`src/rtl/instr_prefetch_queue.sv`:
```
// Decoupled instruction fetch front end: issues in-order requests to a variable-latency
// instruction memory and buffers returned words with their PCs for the IF/ID register.
//
// state | meaning
// BOOT  | first cycle after reset, no request issued
// RUN   | no stale responses pending (drop_cnt == 0)
// FLUSH | responses from before a redirect still in flight, being discarded
module instr_prefetch_queue #(
   parameter int          DEPTH    = 4,
   parameter logic [31:0] RESET_PC = 32'h0000_0000
) (
   input  logic                    clock,
   input  logic                    reset,
   output logic                    imem_req,
   output logic [31:0]             imem_addr,
   input  logic                    imem_ready,
   input  logic                    imem_rvalid,
   input  logic [31:0]             imem_rdata,
   input  logic                    redirect,
   input  logic [31:0]             redirect_pc,
   input  logic                    hold,
   output logic                    out_valid,
   output logic [31:0]             out_pc,
   output logic [31:0]             out_pcplus4,
   output logic [31:0]             out_instr,
   output logic [$clog2(DEPTH):0]  count
);

   localparam int AW = $clog2(DEPTH);
   localparam int CW = AW + 1;

   typedef enum logic [1:0] {
      BOOT  = 2'd0,
      RUN   = 2'd1,
      FLUSH = 2'd2
   } state_t;

   state_t         state;
   logic [31:0]    fetch_pc;
   logic [31:0]    resp_pc;
   logic [AW:0]    outstanding;
   logic [AW:0]    drop_cnt;
   logic [AW-1:0]  rd_ptr;
   logic [AW-1:0]  wr_ptr;
   logic [31:0]    q_pc    [DEPTH];
   logic [31:0]    q_instr [DEPTH];

   logic [AW+1:0]  credit;
   logic [AW:0]    in_flight;
   logic [31:0]    target_pc;
   logic           accept;
   logic           resp;
   logic           push;
   logic           pop;

   // outstanding + buffered entries never exceed DEPTH, so a push always finds room
   assign credit    = {1'b0, outstanding} + {1'b0, count};
   assign imem_req  = (state != BOOT) && !redirect && (credit < (AW+2)'(DEPTH));
   assign imem_addr = fetch_pc;
   assign accept    = imem_req && imem_ready;
   assign resp      = imem_rvalid && (outstanding != '0);
   assign in_flight = outstanding - CW'(resp);
   assign push      = resp && !redirect && (drop_cnt == '0);
   assign pop       = out_valid && !hold && !redirect;
   assign target_pc = redirect_pc & 32'hFFFF_FFFC;

   assign out_valid   = (count != '0);
   assign out_pc      = out_valid ? q_pc[rd_ptr] : 32'h0;
   assign out_pcplus4 = out_valid ? q_pc[rd_ptr] + 32'd4 : 32'h0;
   assign out_instr   = out_valid ? q_instr[rd_ptr] : 32'h0;

   always_ff @(posedge clock) begin
      if (reset) begin
         state       <= BOOT;
         fetch_pc    <= RESET_PC;
         resp_pc     <= RESET_PC;
         outstanding <= '0;
         drop_cnt    <= '0;
         rd_ptr      <= '0;
         wr_ptr      <= '0;
         count       <= '0;
      end else begin
         if (imem_rvalid) assert (outstanding != '0);
         outstanding <= outstanding + CW'(accept) - CW'(resp);
         if (redirect) begin
            // every request still in flight belongs to the abandoned path
            fetch_pc <= target_pc;
            resp_pc  <= target_pc;
            drop_cnt <= in_flight;
            rd_ptr   <= '0;
            wr_ptr   <= '0;
            count    <= '0;
            state    <= (in_flight != '0) ? FLUSH : RUN;
         end else begin
            if (accept) fetch_pc <= fetch_pc + 32'd4;
            if (resp && (drop_cnt != '0)) drop_cnt <= drop_cnt - CW'(1);
            if (push) begin
               resp_pc <= resp_pc + 32'd4;
               wr_ptr  <= wr_ptr + AW'(1);
            end
            if (pop) rd_ptr <= rd_ptr + AW'(1);
            count <= count + CW'(push) - CW'(pop);
            case (state)
               BOOT:    state <= RUN;
               RUN:     state <= RUN;
               FLUSH:   if (resp && (drop_cnt == CW'(1))) state <= RUN;
               default: state <= BOOT;
            endcase
         end
      end
   end

   always_ff @(posedge clock) begin
      if (!reset && push) begin
         q_pc[wr_ptr]    <= resp_pc;
         q_instr[wr_ptr] <= imem_rdata;
      end
   end

endmodule

```
`config.mk`:
```
export PLATFORM = asap7
export DESIGN_NAME = instr_prefetch_queue
export DESIGN_NICKNAME = d
export VERILOG_FILES = /design/src/rtl/instr_prefetch_queue.sv
export SDC_FILE = /design/constraint.sdc
export NUM_CORES = 1
export LEC_CHECK = 0
export BUFFER_PORTS_ARGS = -buffer_cell BUFx2_ASAP7_75t_R
export CORE_MARGIN = 1
export CORE_UTILIZATION = 23
export CORNER = TC
export DETAILED_ROUTE_END_ITERATION = 7
export HOLD_SLACK_MARGIN = 6.0
export MAX_ROUTING_LAYER = M5
export PLACE_DENSITY_LB_ADDON = 0.08
export SYNTH_ARGS = -nofsm -noshare
export SYNTH_HDL_FRONTEND = slang
export SYNTH_SLANG_ARGS = --single-unit
export TNS_END_PERCENT = 1
```
`constraint.sdc`:
```
# times in ps, capacitances in fF
create_clock -name clock -period 346 [get_ports clock]
set_input_delay 17.3 -clock clock [delete_from_list [all_inputs] [get_ports clock]]
set_output_delay 17.3 -clock clock [all_outputs]
set_load 1 [all_outputs]
```
# After elaboration in Yosys (flattened, before gate mapping)
# Memories as Yosys holds them, arrays and structs flattened. A register that Yosys moved wholly into a read port is not among the register bits.
# Index checks and enable logic that the tools add are counted.
totals:
  regBits: 79
  ram_bits: 256
  in_bits: 70
  output_inout_bits: 133
  wordCells: 74
  memories: 2
mem_list:
  columns: ["name", "words", "width", "read_ports", "rd_clocked_by_memory_dff", "write_ports", "line_no", "text"]
  rows:
  - ["q_instr", 4, 32, 1, 1, 1, "46", "logic [31:0] q_instr [DEPTH];"]
  - ["q_pc", 4, 32, 1, 1, 1, "45", "logic [31:0] q_pc [DEPTH];"]
op_classes:
  n_addsub: 12
  order_cmp: 1
  n_eq_ne: 4
  muxes: 19
  reduce_logical: 26
op_table:
  columns: ["op", "n"]
  rows:
  - ["$mux 32", 7]
  - ["$add 32x3->32 const B", 3]
  - ["$mux 2", 7]
  - ["$reduce_bool 3->1", 4]
  - ["$logic_and 1x1->1", 11]
  - ["$sub 3x1->3", 3]
  - ["$reduce_bool 2->1", 4]
  - ["$add 3x1->3", 2]
  - ["$mux 3", 2]
  - ["$add 2x1->2 const B", 2]
  - ["$add 3x3->4", 1]
  - ["$lt 4x3->1 const B", 1]
  - ["$pmux 2 s2", 1]
  - ["$reduce_or 2->1", 2]
  - ["$eq 3x1->1 const B", 1]
  - ["$logic_not 1->1", 3]
  - ["$logic_not 3->1", 1]
  - ["$ne 3x3->1 const B", 1]
  - ["$sub 3x1->3 const B", 1]
  - ["$eq 2x1->1 const B", 1]
  - ["$eq 2x2->1 const B", 1]
  - ["$logic_not 2->1", 1]
  - ["$mux 1", 2]

# Longest topological paths before layout
depth:
  depth_word: 7
  depth_mapped: 11

# Least setup slack after synthesis
# No wires, ideal clock.
synth_path:
  path_type: "reg2reg"
  startpoint: "register resp_pc[4]"
  endpoint: "register resp_pc[30]"
  arrival_ps: 378.8
  required_ps: 325.6
  path_slack_ps: -53.3
  path_stages_with_launch: 9
  period_less_slack_ps: 399.3
  cell_sequence: "DFFHQNx1 > BUFx4f > OR5x1 > OR4x1 > OR4x1 > OR4x1 > OR3x1 > XOR2x2 > AO32x1"
synth_between:
  elab_chain_len: 3
synth_lines:
  columns: ["item", "line_no", "text"]
  rows:
  - ["from (decl)", "40", "logic [31:0] resp_pc;"]
  - ["from (signal assigned)", "88", "resp_pc <= target_pc;"]
  - ["from (signal assigned)", "98", "resp_pc <= resp_pc + 32'd4;"]
  - ["$add 32x3->32", "98", null]
  - ["$mux 32", "97", "if (push) begin"]
  - ["$mux 32", "85", "if (redirect) begin"]
# No other way between the ends. The select of a mux whose other input is x is not followed.
# A chain may end at the register's enable or synchronous reset.

==> impl_metrics.tcl <==
set metrics [dict create \
    dp.cells 2545 \
    final_area_um2 321 \
    antenna_left 0 \
    hold-worst-slack_ps 11.7 \
    synth_cell_type_count 36 \
    cts.sinks 325 \
    critPathKind "reg -> out" \
    period_needed_ps 498 \
    setup_violations 99 \
    ir_drop_mv 3.82 \
    grt_pass1_wl_um 10900 \
    stdcell_count 2860 \
    synthXorXnorAreaFrac 0.0292 \
    arrival_ps 480 \
    cts.clk_slew.worst_paths_ps 17 \
    synth_simple_gate_area_frac 0.242 \
    status "finished with violations" \
    reg2reg_depth 8 \
    cp_cell_sequence "BUFx12f, BUFx4f, AND2x2, AO211x2, AO222x2, OR3x2, BUFx6f, NOR3x2, BUFx3, AOI21x1, OA21x2, BUFx3" \
    drt_iter0_markers 348 \
    hold_viol 0 \
    r2r_slack_ps -18 \
    hpwl_um 5200 \
    dieHeight_um 35.1 \
    routed-wl-m3_um 3350 \
    die_x_um 35.1 \
    start_kind "flip-flop" \
    worstReg2RegStart "resp_pc[6]" \
    htree_levels 1 \
    path_delay_family "buffers and inverters" \
    slowest_stage "DFFHQNx3" \
    maxClockFrequency_mhz 2010 \
    cp.depth 12 \
    finalMaxSlewViolations 0 \
    cpPeakStageDelay_ps 74 \
    synth_area_um2 253 \
    synth-async-reset-ratio 0 \
    clkLatencyLatePin_ps 95 \
    clock_skew_ps 9.70 \
    final_util 0.295 \
    drive_above_1_share 0.537 \
    cp-endpoint "out_pcplus4[24]" \
    postSynthAreaPerCell_um2 0.129 \
    hold_class "in -> reg" \
    start_util 0.232 \
    place_area_um2 288 \
    max_slew_margin 0.435 \
    synth_fa_ha_area_frac 0.00265 \
    syn_to_final_growth_pct 27.2 \
    drt-wirelength-per-cell_um 2.59 \
    cp-end-kind "primary output" \
    worstReg2RegEnd "resp_pc[25]" \
    dr_wl_m4_um 311 \
    vias 19200 \
    synth.yosys.seq_area_share 0.375 \
    min-delay-start "redirect_pc[5]" \
    die_area_um2 1230 \
    core_um2 1090 \
    nFillCells 5099 \
    via_per_inst 6.72 \
    total_power_mw 4.04 \
    synth_comb_area_leader "compound AO/OA/AOI/OAI gates" \
    port_buffers 194 \
    diodes 0 \
    grt_max_degree 89 \
    tns_ps -7166 \
    cts_tree "built" \
    drv_cap 0 \
    worst-path-buf-inv 5 \
    grt_overflow 0 \
    yosysWarnings 1 \
    place.gp.congestion 0.582 \
    synth_compound_area_frac 0.282 \
    powerDensity_nw_per_um2 12600 \
    worst_slack_ps -152 \
    finalCritPeriodShare 1.44 \
    ys.flop_type "DFFHQNx1" \
    leakagePower_nw 339 \
    grt_util_all_layers 0.0922 \
    grt_pass1_vias 18300 \
    worstPathMaxFanout 9 \
    ios 203 \
    dp_slack_ps -61.0 \
    critPathRequiredTime_ps 329 \
    numCtsBuffers 22 \
    final_cell_mix "BUFx2, DFFHQNx1, AND2x2" \
    syn-instance-count 1954 \
    clockRootBuffer "BUFx8" \
    wl_m2_um 3610 \
    drt-total-wl_um 7420 \
    crit_top_cell "BUFx3" \
    drcViolationCount 0 \
    rows 122 \
    violations "negative setup slack" \
    num-nets-final 2612 \
    drt_pass1_iterations 4 \
    final_common_cell "BUFx2" \
    tightest_slew_ps 181 \
    rsz0062_at_grt "yes" \
    synth-seq-cells 325 \
    clk_path_buf_depth 3 \
]
## worst register-to-register path, stage delays in order, from the launching register on
cell and delay (ps):
DFFHQNx1 53, OR5x1 59, OR4x1 45, BUFx3 23, OR5x1 59, OR4x1 45
XNOR2x2 28, OA21x2 24, NOR2x1 10
## worst min-delay path by stage
stage | slack, ps | end | depth (start not counted)
2_1_floorplan | 25 | resp_pc[28] | 2
3_3_place_gp | 47 | q_instr[1][14] | 2
3_5_place_dp | 47 | q_instr[0][4] | 2
4_1_cts | 6 | imem_addr[29] | 7
5_1_grt | 7 | flip-flop | 6
6_report | 12 | imem_addr[5] | 7
## routing by layer
| layer | GRT usage | part of all wire | vias to the layer above |
|---|---|---|---|
| M1 | - | - | 7758 |
| M2 | 0.185 | 0.49 | 10700 |
| M3 | 0.139 | 0.45 | 627 |
| M4 | 0.0114 | 0.042 | 115 |
| M5 | 0.00942 | 0.020 | 0 |
| M6 | - | 0 | 0 |
| M7 | - | 0 | - |
## cell families after synthesis
logic type	count (synthesis)
AOI/OAI and AO/OA	603
xor gates and xnor gates	46
adders and majority gates	4
buffers and inverters	288
DFF	325
other	1
and+or+nand+nor	687
## synthesized netlist by cell type, types with 2 or more instances
library cell  number  area share
AOI211x1          29       0.020
OAI22x1            7      0.0040
FAx1               2      0.0016
AO21x1           158       0.055
AO22x1             4      0.0021
AND4x1             8      0.0032
XOR2x2            12      0.0076
OR5x1              7      0.0032
OA21x2           104       0.042
NAND3x1            3      0.0019
NOR2x1           122       0.042
AO211x2           38       0.035
NAND2x1          160       0.055
AND2x2           264       0.091
OR4x1             23      0.0093
OR2x2             28      0.0097
OR3x1             35       0.012
AOI21x1          119       0.055
AND3x1            33       0.011
AOI22x1            2      0.0012
NOR3x1             2      0.0013
MAJx2              2      0.0010
OA211x2           97       0.045
DFFHQNx1         325        0.38
XNOR2x2           34       0.022
INVx1            130       0.023
BUFx2            156       0.045
AO222x2            5      0.0035
OA222x2            6      0.0042
OAI21x1           16      0.0074
AND5x1             2     0.00092
AO32x1            17      0.0078
## registers in the layout (all words and copies together), names as in the netlist, named ones only
| name | cells |
|---|---|
| state | 2 |
| resp_pc | 30 |
| outstanding | 3 |
| q_pc | 120 |
| rd_ptr | 2 |
| q_instr | 128 |
| count | 3 |
| drop_cnt | 3 |
| wr_ptr | 2 |
| imem_addr | 30 |
## cell type report
| type | count | area [um2] | share of cell area |
|---|---|---|---|
| flip-flops and latches | 325 | 94.8 | 0.295 |
| clock inverters | 6 | 0.773 | 0.00240 |
| multi-input cells | 1340 | 142 | 0.443 |
| well taps | 306 | 8.92 | 0.0278 |
| repair buffers | 715 | 60.2 | 0.187 |
| tie cells | 6 | 0.262 | 0.000816 |
| clock buffers | 32 | 8.38 | 0.0261 |
| inverters | 130 | 5.79 | 0.0180 |
## report_power, final
group          internal, mW  leakage [nW]  switching, mW  total, mW
Combinational         0.871           254          0.596       1.47
Sequential             1.47          71.7          0.159       1.63
Clock                 0.513          13.6          0.436      0.949
## what timing repair did
action	CTS	global route
setup buffers	2	5
hold buffers	266	1
cloned	3	0
endpoints found under the hold margin	196	1
pin swaps	75	21
endpoints found under the setup margin	102	263
gates resized for setup	40	41
No activity file was read; power rests on OpenSTA's default activity.
